## src/rtl/uart_tx_prescaled.sv

```systemverilog
// uart_tx_prescaled -- UART transmitter that runs on the receiver's oversampled
// clock. Each frame carries a start bit (0), DATA_WIDTH data bits sent LSB
// first, an optional parity bit and one stop bit (1). Every bit is held for
// PRESCALE clock cycles, counted by an internal edge counter.
//
// Ports:
//   CLK         system clock, all logic on the rising edge
//   RST         synchronous active-low reset
//   P_DATA      parallel word to send, latched on acceptance
//   DATA_VALID  request strobe, accepted only while Busy=0
//   PAR_EN      1 = append a parity bit
//   PAR_TYP     0 = even parity, 1 = odd parity
//   PRESCALE    clock cycles per bit (0 behaves as 1)
//   TX_OUT      registered serial line, idle high
//   Busy        registered, high from acceptance through the last stop cycle
module uart_tx_prescaled #(
  parameter int DATA_WIDTH     = 8,
  parameter int PRESCALE_WIDTH = 6
) (
  input  logic                      CLK,
  input  logic                      RST,
  input  logic [DATA_WIDTH-1:0]     P_DATA,
  input  logic                      DATA_VALID,
  input  logic                      PAR_EN,
  input  logic                      PAR_TYP,
  input  logic [PRESCALE_WIDTH-1:0] PRESCALE,
  output logic                      TX_OUT,
  output logic                      Busy
);

  localparam int BW = (DATA_WIDTH > 1) ? $clog2(DATA_WIDTH) : 1;
  localparam logic [PRESCALE_WIDTH-1:0] ONE      = 1;
  localparam logic [BW-1:0]             LAST_BIT = BW'(DATA_WIDTH - 1);

  typedef enum logic [2:0] {IDLE, START, DATA, PARITY, STOP} state_t;

  state_t                    state_q,    state_n;
  logic [PRESCALE_WIDTH-1:0] edge_cnt_q, edge_cnt_n;
  logic [BW-1:0]             bit_cnt_q,  bit_cnt_n;
  logic [DATA_WIDTH-1:0]     shift_q,    shift_n;
  logic [PRESCALE_WIDTH-1:0] presc_q,    presc_n;
  logic                      par_en_q,   par_en_n;
  logic                      par_bit_q,  par_bit_n;
  logic                      tx_q,       tx_n;
  logic                      busy_q,     busy_n;
  logic                      bit_done;

  // Last cycle of the current bit period.
  assign bit_done = ((edge_cnt_q + ONE) == presc_q);

  // NOTE: every signal assigned here gets a default first so no latch is inferred.
  always_comb begin
    state_n    = state_q;
    edge_cnt_n = edge_cnt_q;
    bit_cnt_n  = bit_cnt_q;
    shift_n    = shift_q;
    presc_n    = presc_q;
    par_en_n   = par_en_q;
    par_bit_n  = par_bit_q;
    tx_n       = tx_q;
    busy_n     = busy_q;

    if (state_q == IDLE) begin
      tx_n       = 1'b1;
      busy_n     = 1'b0;
      edge_cnt_n = '0;
      bit_cnt_n  = '0;
      if (DATA_VALID) begin
        // Latch the whole frame configuration; later input changes are ignored.
        state_n   = START;
        tx_n      = 1'b0;
        busy_n    = 1'b1;
        shift_n   = P_DATA;
        par_en_n  = PAR_EN;
        // Parity is fixed at acceptance because the data bits get shifted out.
        par_bit_n = (^P_DATA) ^ PAR_TYP;
        presc_n   = (PRESCALE == '0) ? ONE : PRESCALE;
      end
    end else begin
      edge_cnt_n = bit_done ? '0 : edge_cnt_q + ONE;
      if (bit_done) begin
        // tx_n carries the value of the bit being entered, so TX_OUT changes
        // on the same edge as the state.
        case (state_q)
          START: begin
            state_n = DATA;
            tx_n    = shift_q[0];
          end
          DATA: begin
            if (bit_cnt_q == LAST_BIT) begin
              bit_cnt_n = '0;
              state_n   = par_en_q ? PARITY : STOP;
              tx_n      = par_en_q ? par_bit_q : 1'b1;
            end else begin
              bit_cnt_n = bit_cnt_q + 1'b1;
              shift_n   = shift_q >> 1;
              tx_n      = shift_q[1];
            end
          end
          PARITY: begin
            state_n = STOP;
            tx_n    = 1'b1;
          end
          STOP: begin
            state_n = IDLE;
            tx_n    = 1'b1;
            busy_n  = 1'b0;
          end
          default: begin
            state_n = IDLE;
            tx_n    = 1'b1;
            busy_n  = 1'b0;
          end
        endcase
      end
    end
  end

  // NOTE: sequential state uses non-blocking assignments only, so every
  // register samples the pre-edge value of every other register.
  always_ff @(posedge CLK) begin
    if (!RST) begin
      // NOTE: the data shift register is reset along with the control state so
      // an aborted frame leaves no stale payload behind.
      state_q    <= IDLE;
      edge_cnt_q <= '0;
      bit_cnt_q  <= '0;
      shift_q    <= '0;
      presc_q    <= ONE;
      par_en_q   <= 1'b0;
      par_bit_q  <= 1'b0;
      tx_q       <= 1'b1;
      busy_q     <= 1'b0;
    end else begin
      state_q    <= state_n;
      edge_cnt_q <= edge_cnt_n;
      bit_cnt_q  <= bit_cnt_n;
      shift_q    <= shift_n;
      presc_q    <= presc_n;
      par_en_q   <= par_en_n;
      par_bit_q  <= par_bit_n;
      tx_q       <= tx_n;
      busy_q     <= busy_n;
    end
  end

  assign TX_OUT = tx_q;
  assign Busy   = busy_q;

endmodule

```

## config.mk

```make
export PLATFORM = ihp-sg13g2
export DESIGN_NAME = uart_tx_prescaled
export DESIGN_NICKNAME = d
export VERILOG_FILES = /design/src/rtl/uart_tx_prescaled.sv
export SDC_FILE = /design/constraint.sdc
export NUM_CORES = 1
export LEC_CHECK = 0
export ABC_CLOCK_PERIOD_IN_PS = 1300
export BUFFER_PORTS_ARGS = -buffer_cell sg13g2_buf_2
export CAP_MARGIN = 20
export CORE_MARGIN = 22
export CORE_UTILIZATION = 53
export DETAILED_ROUTE_END_ITERATION = 10
export PLACE_DENSITY_LB_ADDON = 0.3
export SLEW_MARGIN = 20
export SYNTH_ARGS = -nofsm -noshare
export SYNTH_HDL_FRONTEND = slang
export SYNTH_SLANG_ARGS = --single-unit
```

## constraint.sdc

```tcl
create_clock -name CLK -period 1.3 [get_ports CLK]
set_input_delay 0.195 -clock CLK [delete_from_list [all_inputs] [get_ports CLK]]
set_output_delay 0.195 -clock CLK [all_outputs]
set_load 0.01 [all_outputs]
```

==> out/metrics.yaml, run 1 <==
sta:
  drv_slew: 0
  drv_fanout: 0
  skew_ns: 0.00750
  setup_viol: 1
  max_freq_mhz: 769
  maxSlewHeadroom: 0.915
  period_needed_ns: 1.30
  rsz0062_at_grt: "true"
  final_hold_viol_count: 0
  worst_slack_ns: -0.000481
  worst_pin_slew_ns: 0.213
  fin_crit_sh: 1.00
setup_path:
  crit_type: "reg2reg"
  arrival_ns: 1.37
  worst_ep_required_time_ns: 1.37
  timing.rr.start: "edge_cnt_q[1]$_SDFF_PP0_"
  cp-startpoint: "edge_cnt_q[1]$_SDFF_PP0_"
  critPathMaxFanout: 7
  start_kind: "register"
  end_kind: "register"
power:
  comb_power_share: 0.323
  p_int_mw: 2.31
  p_clk_frac: 0.167
  pwr-share-seq: 0.510
  p_leak_nw: 132
  ir_drop_uv: 17800
  power_density_mw_per_mm2: 802
  switchingPower_mw: 0.867
  p_sw_frac: 0.273
global_route:
  grt_pass1_wl_um: 9240
  grt_antenna_before_repair: 0
  first_global_vias: 1630
  overflow: 0
  gr-usage-all-layers: 0.0578
  grt_max_degree: 9
final_layout:
  n_antenna_cell: 0
  stdcell_area_mm2: 0.00396
  fill_cells: 317
  areaGrowthSynthToFinish_pct: 24.2
  drive_gt1_frac: 0.177
  fin_nets: 297
  final_cell_mix: "tiehi, buf_2, dfrbpq_1"
floorplan:
  die_w_um: 122
  initial_core_util: 0.546
  rows: 20
  pin_count: 21
  tap_cells: 0
  core_area_mm2: 0.00584
  dieArea_mm2: 0.0148
  die_height_um: 122
route:
  drt_iter0_markers: 58
  routed_via_density: 5.48
  drc_errors: 0
  dr_wl_metal4_um: 160
  routed_wl_um: 5610
  ant_nets: 0
  via_count: 1550
  highest_layer: "Metal5"
  wire_per_inst_um: 19.8
  metal2_length_um: 3170
  metal3_length_um: 2270
  first_pass_iters: 4
yosys:
  synth-simple-area-share: 0.254
  avgSynthCellArea_um2: 16.3
  seq_area_frac_synth: 0.460
  synth-xor-area-share: 0.105
  synth_cell_types: 28
  synth_comb_area_leader: "simple AND/OR/NAND/NOR gates"
  synth_cells: 196
  synth_area_mm2: 0.00319
  synth_seq_cells: 30
  synthMuxAreaShare: 0.0398
  synth_compound_area_frac: 0.107
  ys_warn_count: 1
worst_hold_path:
  min_from: "PAR_EN"
  min_path_type: "in2reg"
clock_network:
  cts_tree: "built"
  clkSlewWorstSetupHoldPaths_ns: 0.04
  ctsRootBufferMaster: "buf_4"
  htreeDepth: 3
  holdBufCountCts: 0
  clk_latency_ns: 0.22
  cts_buffers: 9
  clk_path_buf_depth: 2
  cts.sinks: 30
place:
  pre_cts_ws_ns: -0.0135
  routabilityCongestion: 0.499
  placed_area_mm2: 0.00375
  hpwl_um: 4330
  portBuffers: 20
outcome:
  status: "finished, violations left"
  failed_checks: "setup timing"
job:
  maxCapViolations: 0
-- power groups by stage --
stage          combinational (mW)  sequential (mW)  clock [mW]
2_1_floorplan               0.699             1.61           0
3_3_place_gp                0.971             1.63           0
3_5_place_dp                0.985             1.63           0
4_1_cts                     0.994             1.62       0.545
5_1_grt                      1.13             1.63       0.588
6_report                     1.03             1.62       0.531
-- synthesized netlist by cell type --
cell type / count / area, um^2
buf_8: 1 / 23.6
nor4_1: 2 / 21.8
o21ai_1: 12 / 109
a21o_1: 1 / 12.7
buf_2: 2 / 18.1
and2_2: 1 / 10.9
a21oi_1: 10 / 90.7
a221oi_1: 9 / 131
nor4_2: 2 / 43.5
nand3_1: 8 / 72.6
inv_1: 3 / 16.3
dfrbpq_1: 30 / 1470
nor2b_1: 6 / 54.4
and2_1: 4 / 36.3
nand4_1: 3 / 32.7
nand2b_1: 10 / 90.7
mux2_1: 7 / 127
buf_1: 6 / 43.5
xnor2_1: 14 / 203
xor2_1: 9 / 131
nor3_1: 13 / 118
or3_1: 1 / 12.7
nor2_2: 1 / 10.9
nand2_1: 16 / 116
or4_1: 1 / 14.5
tiehi: 1 / 7.26
and4_1: 1 / 14.5
nor2_1: 22 / 160
-- area by class of cell --
class                   instances  area, um^2  area share
clock buffers                  14         167      0.0421
clock inverters                 2        10.9     0.00275
inverters                       3        16.3     0.00412
multi-input cells             153        1630       0.411
flip-flops and latches         30        1480       0.372
tie cells                      30         218      0.0549
repair buffers                 51         448       0.113
-- routing by layer --
layer | vias to the layer above | GRT usage
Metal1 | 850 | -
Metal2 | 668 | 0.154
Metal3 | 30 | 0.0842
Metal4 | 2 | 0.00266
Metal5 | - | 0
-- timing repair --
action	CTS	global route
setup buffers	0	1
gates cloned	0	0
endpoints found under the setup margin	6	22
pin swaps	6	12
gates resized for setup	3	5
-- critical path: stages, from the launching register on --
cell and delay, ns:
dfrbpq_2 0.21, nand4_1 0.17, xnor2_1 0.16, buf_2 0.10
nor4_2 0.11, nand3_1 0.11, buf_2 0.13, a221oi_1 0.16
-- worst paths after layout --
path         cells after the start                 endpoint  slack (ns)
max                              7  shift_q[0]$_SDFFE_PN0P_     -0.0005
min                              3    par_en_q$_SDFFE_PN0P_        0.14
max reg2reg                      7  shift_q[0]$_SDFFE_PN0P_     -0.0005
min reg2reg                      2   par_bit_q$_SDFFE_PN0P_        0.29
-- state kept, by name, summed over array words and instances, names as in the netlist, 3 cells and up --
register,flops
shift_q,8
edge_cnt_q,6
presc_q,6
bit_cnt_q,3
state_q,3
-- through the flow --
stage | power (mW) | util | TNS (ns) | hold slack (ns) | std cells
floorplan | 2.30 | - | 0 | 0.264 | 225
global placement | 2.60 | 0.642 | 0 | 0.276 | 266
detailed placement | 2.62 | 0.642 | -0.0242 | 0.282 | 266
CTS | 3.16 | 0.673 | 0 | 0.135 | 282
global route | 3.35 | 0.678 | -1.09 | 0.131 | 283
finish | 3.18 | 0.678 | -0.000481 | 0.145 | 283
-- kinds of logic (layout without fill, tap and decap cells) --
| kind of cell | Yosys count | after routing |
|---|---|---|
| compound gates | 32 | 32 |
| xor+xnor | 23 | 23 |
| buf+inv | 12 | 70 |
| flops | 30 | 30 |
| mux | 7 | 7 |
| other cells | 1 | 30 |
| simple gates | 91 | 91 |
No activity file was read; power rests on OpenSTA's default activity.
==> run 2, diff against run 1 <==
- MAX_ROUTING_LAYER: not set -> Metal4
- SKIP_LAST_GASP: not set -> 1
==> run 2 against run 1 <==
  * The flow still finishes with violations (setup timing)
  * First-iteration DRC count decreased by 5.2%
  * Final cell count unchanged
  * Sequential power hardly changed
  * Power hardly changed
  * Register-to-register slack barely moved
  * Hold slack improved by 0.00051 ns
  * Routed wire length shrank 0.16%
  * Fmax barely moved
  * Critical path depth unchanged
  * Sequential cell count stayed put
  * Clock skew increased by 0.00060 ns
  * Worst setup slack worse by 0.00054 ns
  * Largest cell class unchanged
  * Largest power group unchanged
==> out/metrics.yaml, run 2 (same netlist as run 1, synthesis figures left out) <==
outcome:
  status: "finished, violations left"
  failed_checks: "setup timing"
final_layout:
  n_antenna_cell: 0  # unchanged
  final-seq-area_mm2: 0.00148  # unchanged
  fin_nets: 297  # unchanged
  regMostFlops: "shift_q"
  fill_cells: 317  # unchanged
  largest_reg_flops: 8  # unchanged
  reg.largest.list: "shift_q (8), edge_cnt_q (6), presc_q (6)"
  areaGrowthSynthToFinish_pct: 24.2  # unchanged
  final_cell_mix: "tiehi, buf_2, dfrbpq_1"
  multi_input_area_mm2: 0.00163  # unchanged
  fin_util: 0.678  # unchanged
  drive_gt1_frac: 0.177  # unchanged
global_route:
  gr-usage-all-layers: 0.0803  # +0.0225
  grt_pass1_wl_um: 9220  # -0.30%
  grt_max_degree: 9  # unchanged
  overflow: 0  # unchanged
  first_global_vias: 1638  # +0.49%
  grt_antenna_before_repair: 0  # unchanged
sta:
  final_hold_viol_count: 0  # unchanged
  maxSlewHeadroom: 0.914  # -0.00104
  fin_crit_sh: 1.00  # about the same
  worst_pin_slew_ns: 0.216  # +0.00260 ns
  setup_viol: 1  # unchanged
  rsz0062_at_grt: "true"
  worst_slack_ns: -0.00102  # -0.000543 ns
  drv_slew: 0  # unchanged
  period_needed_ns: 1.30  # +0.000543 ns
  drv_fanout: 0  # unchanged
  skew_ns: 0.00811  # +0.000603 ns
  max_freq_mhz: 769  # about the same
route:
  metal3_length_um: 2250  # -0.97%
  routed_wl_um: 5600  # -0.16%
  first_pass_iters: 4  # unchanged
  drt_iter0_markers: 55  # -5.2%
  dr_wl_metal4_um: 215  # +34%
  drc_errors: 0  # unchanged
  wire_per_inst_um: 19.8  # -0.16%
  via_count: 1553  # +0.19%
  highest_layer: "Metal4"
  routed_via_density: 5.49  # +0.19%
  ant_nets: 0  # unchanged
  metal2_length_um: 3130  # -1.2%
floorplan:
  dieArea_mm2: 0.0148  # unchanged
  die_w_um: 122  # unchanged
  tap_cells: 0  # unchanged
  core_area_mm2: 0.00584  # unchanged
  rows: 20  # unchanged
  pin_count: 21  # unchanged
  initial_core_util: 0.546  # unchanged
  die_height_um: 122  # unchanged
worst_hold_path:
  min_from: "PAR_EN"
  hold-path-cell-count: 3  # unchanged
  min_to: "par_en_q$_SDFFE_PN0P_"
  min_path_type: "in2reg"
setup_path:
  timing.rr.start: "edge_cnt_q[1]$_SDFF_PP0_"
  cp_slowest_stage_delay_ns: 0.21  # about the same
  r2r_slack_ns: -0.001  # about the same
  r2r-end: "shift_q[0]$_SDFFE_PN0P_"
  path_cells: "nand4_1, xnor2_1, buf_2, nor4_2, nand3_1, buf_2, a221oi_1"
  arrival_ns: 1.37  # about the same
  slowest_stage: "dfrbpq_2"
  reg2reg_depth: 7  # unchanged
  start_kind: "register"
  worst_ep_required_time_ns: 1.37  # about the same
  crit_type: "reg2reg"
  critPathMaxFanout: 7  # unchanged
  path_common_cell: "buf_2"
  end_kind: "register"
power:
  switchingPower_mw: 0.864  # -0.32%
  finalPower_mw: 3.17  # about the same
  p_int_mw: 2.31  # about the same
  p_leak_nw: 132  # unchanged
  pwr-share-seq: 0.511  # about the same
  p_clk_frac: 0.167  # about the same
  power_density_mw_per_mm2: 801  # about the same
  p_sw_frac: 0.272  # -0.000638
  comb_power_share: 0.322  # about the same
  ir_drop_uv: 17600  # -0.93%
place:
  routabilityCongestion: 0.617  # +24%
  portBuffers: 20  # unchanged
  hpwl_um: 4330  # unchanged
clock_network:
  htreeDepth: 3  # unchanged
  clk_latency_ns: 0.22  # about the same
  ctsRootBufferMaster: "buf_4"
  cts_buffers: 9  # unchanged
  holdBufCountCts: 0  # unchanged
  cts_tree: "built"
  clkSlewWorstSetupHoldPaths_ns: 0.04  # about the same
  clk_path_buf_depth: 2  # unchanged
  cts.sinks: 30  # unchanged
job:
  maxCapViolations: 0  # unchanged
[run 2: cell counts in the layout (fill, tap and decap cells not counted)]
No cell type changed its count.
[run 2: power groups by stage]
stage | combinational (mW) | sequential (mW) | clock, mW
6_report | 1.02 | 1.62 | 0.530
5_1_grt | 1.13 | 1.63 | 0.588
4_1_cts | 0.994 | 1.62 | 0.545
3_5_place_dp | 0.985 | 1.63 | 0
3_3_place_gp | 0.971 | 1.63 | 0
2_1_floorplan | 0.699 | 1.61 | 0
[run 2: worst max path at each step]
stage                                   from                      end  slack [ns]  cells after the start
floorplan           edge_cnt_q[0]$_SDFF_PP0_  shift_q[3]$_SDFFE_PN0P_        0.01                      6
global placement    edge_cnt_q[2]$_SDFF_PP0_  shift_q[0]$_SDFFE_PN0P_        0.04                      7
detailed placement  edge_cnt_q[2]$_SDFF_PP0_  shift_q[0]$_SDFFE_PN0P_       -0.01                      7
CTS                 edge_cnt_q[3]$_SDFF_PP0_  shift_q[0]$_SDFFE_PN0P_      -0.008                      8
finish              edge_cnt_q[1]$_SDFF_PP0_  shift_q[0]$_SDFFE_PN0P_      -0.001                      7
global route        edge_cnt_q[1]$_SDFF_PP0_  shift_q[0]$_SDFFE_PN0P_        -0.1                      7
[run 2: routing by layer]
layer,global-route usage,up-vias
Metal4,0.00266,0
Metal3,0.0839,40
Metal5,-,-
Metal1,-,849
Metal2,0.153,664
[run 2: per-stage QoR]
step | TNS, ns | setup WS (ns) | instances | hold WS (ns) | instance area (um^2)
final | -0.00102 | -0.00102 | 283 | 0.145 | 3960
after global routing | -1.10 | -0.0973 | 283 | 0.131 | 3960
after CTS | -0.00764 | -0.00764 | 282 | 0.135 | 3930
after detailed placement | -0.0242 | -0.0135 | 266 | 0.282 | 3750
after global placement | 0 | 0.0449 | 266 | 0.276 | 3750
after floorplan | 0 | 0.00986 | 225 | 0.264 | 3410
[run 2: timing repair]
item                                    CTS  global route
cloned                                    0             0
pin swaps                                 6            12
setup buffers                             0             1
gates resized for setup                   1             7
endpoints found under the setup margin    6            22
endpoints found under the hold margin     0             0
[run 2: final cells by class]
type	count	share of cell area
flip-flops and latches	30	0.372
clock buffers	14	0.0421
inverters	3	0.00412
multi-input cells	153	0.411
repair buffers	51	0.113
tie cells	30	0.0549
clock inverters	2	0.00275
[run 2: critical path: cells and delay by family (launching register included)]
family	cells	cell delay (ns)
and+or+nand+nor	3	0.39
buffers and inverters	2	0.23
xor gates and xnor gates	1	0.16
AOI/OAI and AO/OA	1	0.16
DFF	1	0.21
==> run 3, diff against run 2 <==
- TNS_END_PERCENT: not set -> 30
==> run 3 against run 2 <==
  * The run still ends with setup timing unresolved
  * Die area did not move
  * Final cell count did not move
  * Fmax barely moved
  * Clock power barely moved
  * Sequential power barely moved
  * Count of clock-buffer cells in the layout did not move
  * Worst setup slack got worse by 0.00058 ns
  * Via count rose by 0.19%
  * Utilization did not move
  * Critical endpoint unchanged
  * Largest cell class unchanged
==> out/metrics.yaml, run 3 (same netlist as run 1, synthesis figures left out) <==
global_route:
  grt_pass1_wl_um: 9220  # unchanged
  use_metal2: 0.153  # unchanged
  grt_antenna_before_repair: 0  # unchanged
  grt_max_degree: 9  # unchanged
  overflow: 0  # unchanged
  gr-usage-all-layers: 0.0803  # unchanged
  first_global_vias: 1638  # unchanged
  grtUsagemetal3: 0.0839  # unchanged
  grt_busiest_layer: "Metal2"
  metal4_usage: 0.00266  # unchanged
route:
  first_pass_iters: 4  # unchanged
  wire_per_inst_um: 19.7  # -0.14%
  drc_errors: 0  # unchanged
  routed_wl_um: 5590  # -0.14%
  drt_iter0_markers: 59  # +7.3%
  ant_nets: 0  # unchanged
  routed_via_density: 5.50  # +0.19%
  via_count: 1556  # +0.19%
final_layout:
  n_antenna_cell: 0  # unchanged
  reg.largest.list: "shift_q (8), edge_cnt_q (6), presc_q (6)"
  areaGrowthSynthToFinish_pct: 24.2  # unchanged
  largest_reg_flops: 8  # unchanged
  final_cell_mix: "tiehi, buf_2, dfrbpq_1"
  fill_cells: 317  # unchanged
  stdcell_area_mm2: 0.00396  # unchanged
  fin_nets: 297  # unchanged
  regMostFlops: "shift_q"
  drive_gt1_frac: 0.177  # unchanged
outcome:
  status: "finished, violations left"
  failed_checks: "setup timing"
setup_path:
  end_kind: "register"
  critPathMaxFanout: 7  # unchanged
  slowest_stage: "dfrbpq_2"
  crit_type: "reg2reg"
  arrival_ns: 1.37  # about the same
  cp_slowest_stage_delay_ns: 0.21  # about the same
  worst_ep_required_time_ns: 1.37  # about the same
  reg2reg_depth: 7  # unchanged
  path_cells: "nand4_1, xnor2_1, buf_2, nor4_2, nand3_1, buf_2, a221oi_1"
  start_kind: "register"
  path_common_cell: "buf_2"
sta:
  hold_slack_ns: 0.145  # +0.000250 ns
  setup_viol: 1  # unchanged
  worst_pin_slew_ns: 0.204  # -0.0120 ns
  drv_slew: 0  # unchanged
  fin_crit_sh: 1.00  # about the same
  max_freq_mhz: 768  # about the same
  worst_slack_ns: -0.00160  # -0.000576 ns
  period_needed_ns: 1.30  # +0.000576 ns
  maxSlewHeadroom: 0.919  # +0.00479
  final_hold_viol_count: 0  # unchanged
  skew_ns: 0.00814  # +0.0000323 ns
  rsz0062_at_grt: "true"
  drv_fanout: 0  # unchanged
place:
  placed_area_mm2: 0.00375  # unchanged
  routabilityCongestion: 0.617  # unchanged
  portBuffers: 20  # unchanged
  hpwl_um: 4330  # unchanged
power:
  power_density_mw_per_mm2: 802  # about the same
  p_leak_nw: 132  # about the same
  finalPower_mw: 3.18  # about the same
  ir_drop_uv: 17700  # +0.56%
clock_network:
  ctsRootBufferMaster: "buf_4"
  clk_path_buf_depth: 2  # unchanged
  htreeDepth: 3  # unchanged
  cts_buffers: 9  # unchanged
  cts.sinks: 30  # unchanged
  holdBufCountCts: 0  # unchanged
  cts_tree: "built"
  clk_latency_ns: 0.22  # about the same
  clkSlewWorstSetupHoldPaths_ns: 0.04  # about the same
floorplan:
  initial_core_util: 0.546  # unchanged
  rows: 20  # unchanged
  die_w_um: 122  # unchanged
  pin_count: 21  # unchanged
  core_area_mm2: 0.00584  # unchanged
  tap_cells: 0  # unchanged
  die_height_um: 122  # unchanged
  dieArea_mm2: 0.0148  # unchanged
job:
  maxCapViolations: 0  # unchanged
worst_hold_path:
  hold-path-cell-count: 3  # unchanged
  min_path_type: "in2reg"
[run 3: worst max-delay path, delay by kind of cell, from the launching register on]
| kind | cells | cell delay (ns) |
|---|---|---|
| simple gates | 3 | 0.39 |
| compound gates | 1 | 0.16 |
| buf+inv | 2 | 0.23 |
| xor+xnor | 1 | 0.16 |
| flops | 1 | 0.21 |
[run 3: power by group]
group	internal, mW	switching [mW]	total, mW
registers	1.52	0.106	1.62
logic	0.496	0.528	1.02
clock network	0.300	0.231	0.531
total	2.31	0.866	3.18
[run 3: through the flow]
step	setup slack, ns	std cells	TNS (ns)	utilization
2_1_floorplan	0.00986	225	0	-
3_3_place_gp	0.0449	266	0	0.642
3_5_place_dp	-0.0135	266	-0.0242	0.642
4_1_cts	-0.00764	282	-0.00764	0.672
5_1_grt	-0.0977	283	-1.07	0.678
6_report	-0.00160	283	-0.00160	0.678
[run 3: final timing paths]
kind	start	end	slack, ns
hold / removal	PAR_EN	par_en_q$_SDFFE_PN0P_	0.15
setup reg to reg	edge_cnt_q[1]$_SDFF_PP0_	shift_q[0]$_SDFFE_PN0P_	-0.002
setup / recovery	edge_cnt_q[1]$_SDFF_PP0_	shift_q[0]$_SDFFE_PN0P_	-0.002
hold reg to reg	par_bit_q$_SDFFE_PN0P_	par_bit_q$_SDFFE_PN0P_	0.29
[run 3: final cells by class]
cell class / instances / area, um^2 / area share
clock inverter: 2 / 10.9 / 0.00275
inverter: 3 / 16.3 / 0.00412
clock buffer: 14 / 167 / 0.0421
tie: 30 / 218 / 0.0549
multi-input combinational: 153 / 1630 / 0.411
sequential: 30 / 1480 / 0.372
timing repair buffer: 51 / 448 / 0.113
[run 3: repair_timing]
| action | CTS | global route |
|---|---|---|
| pin swaps | 6 | 9 |
| setup buffers | 0 | 1 |
| setup endpoints to repair | 6 | 22 |
| resized for setup | 1 | 7 |
[run 3: routing by layer]
metal	vias to the layer above	wire length (um)
Metal5	-	0
Metal4	0	204
Metal3	37	2260
Metal2	670	3120
Metal1	849	-
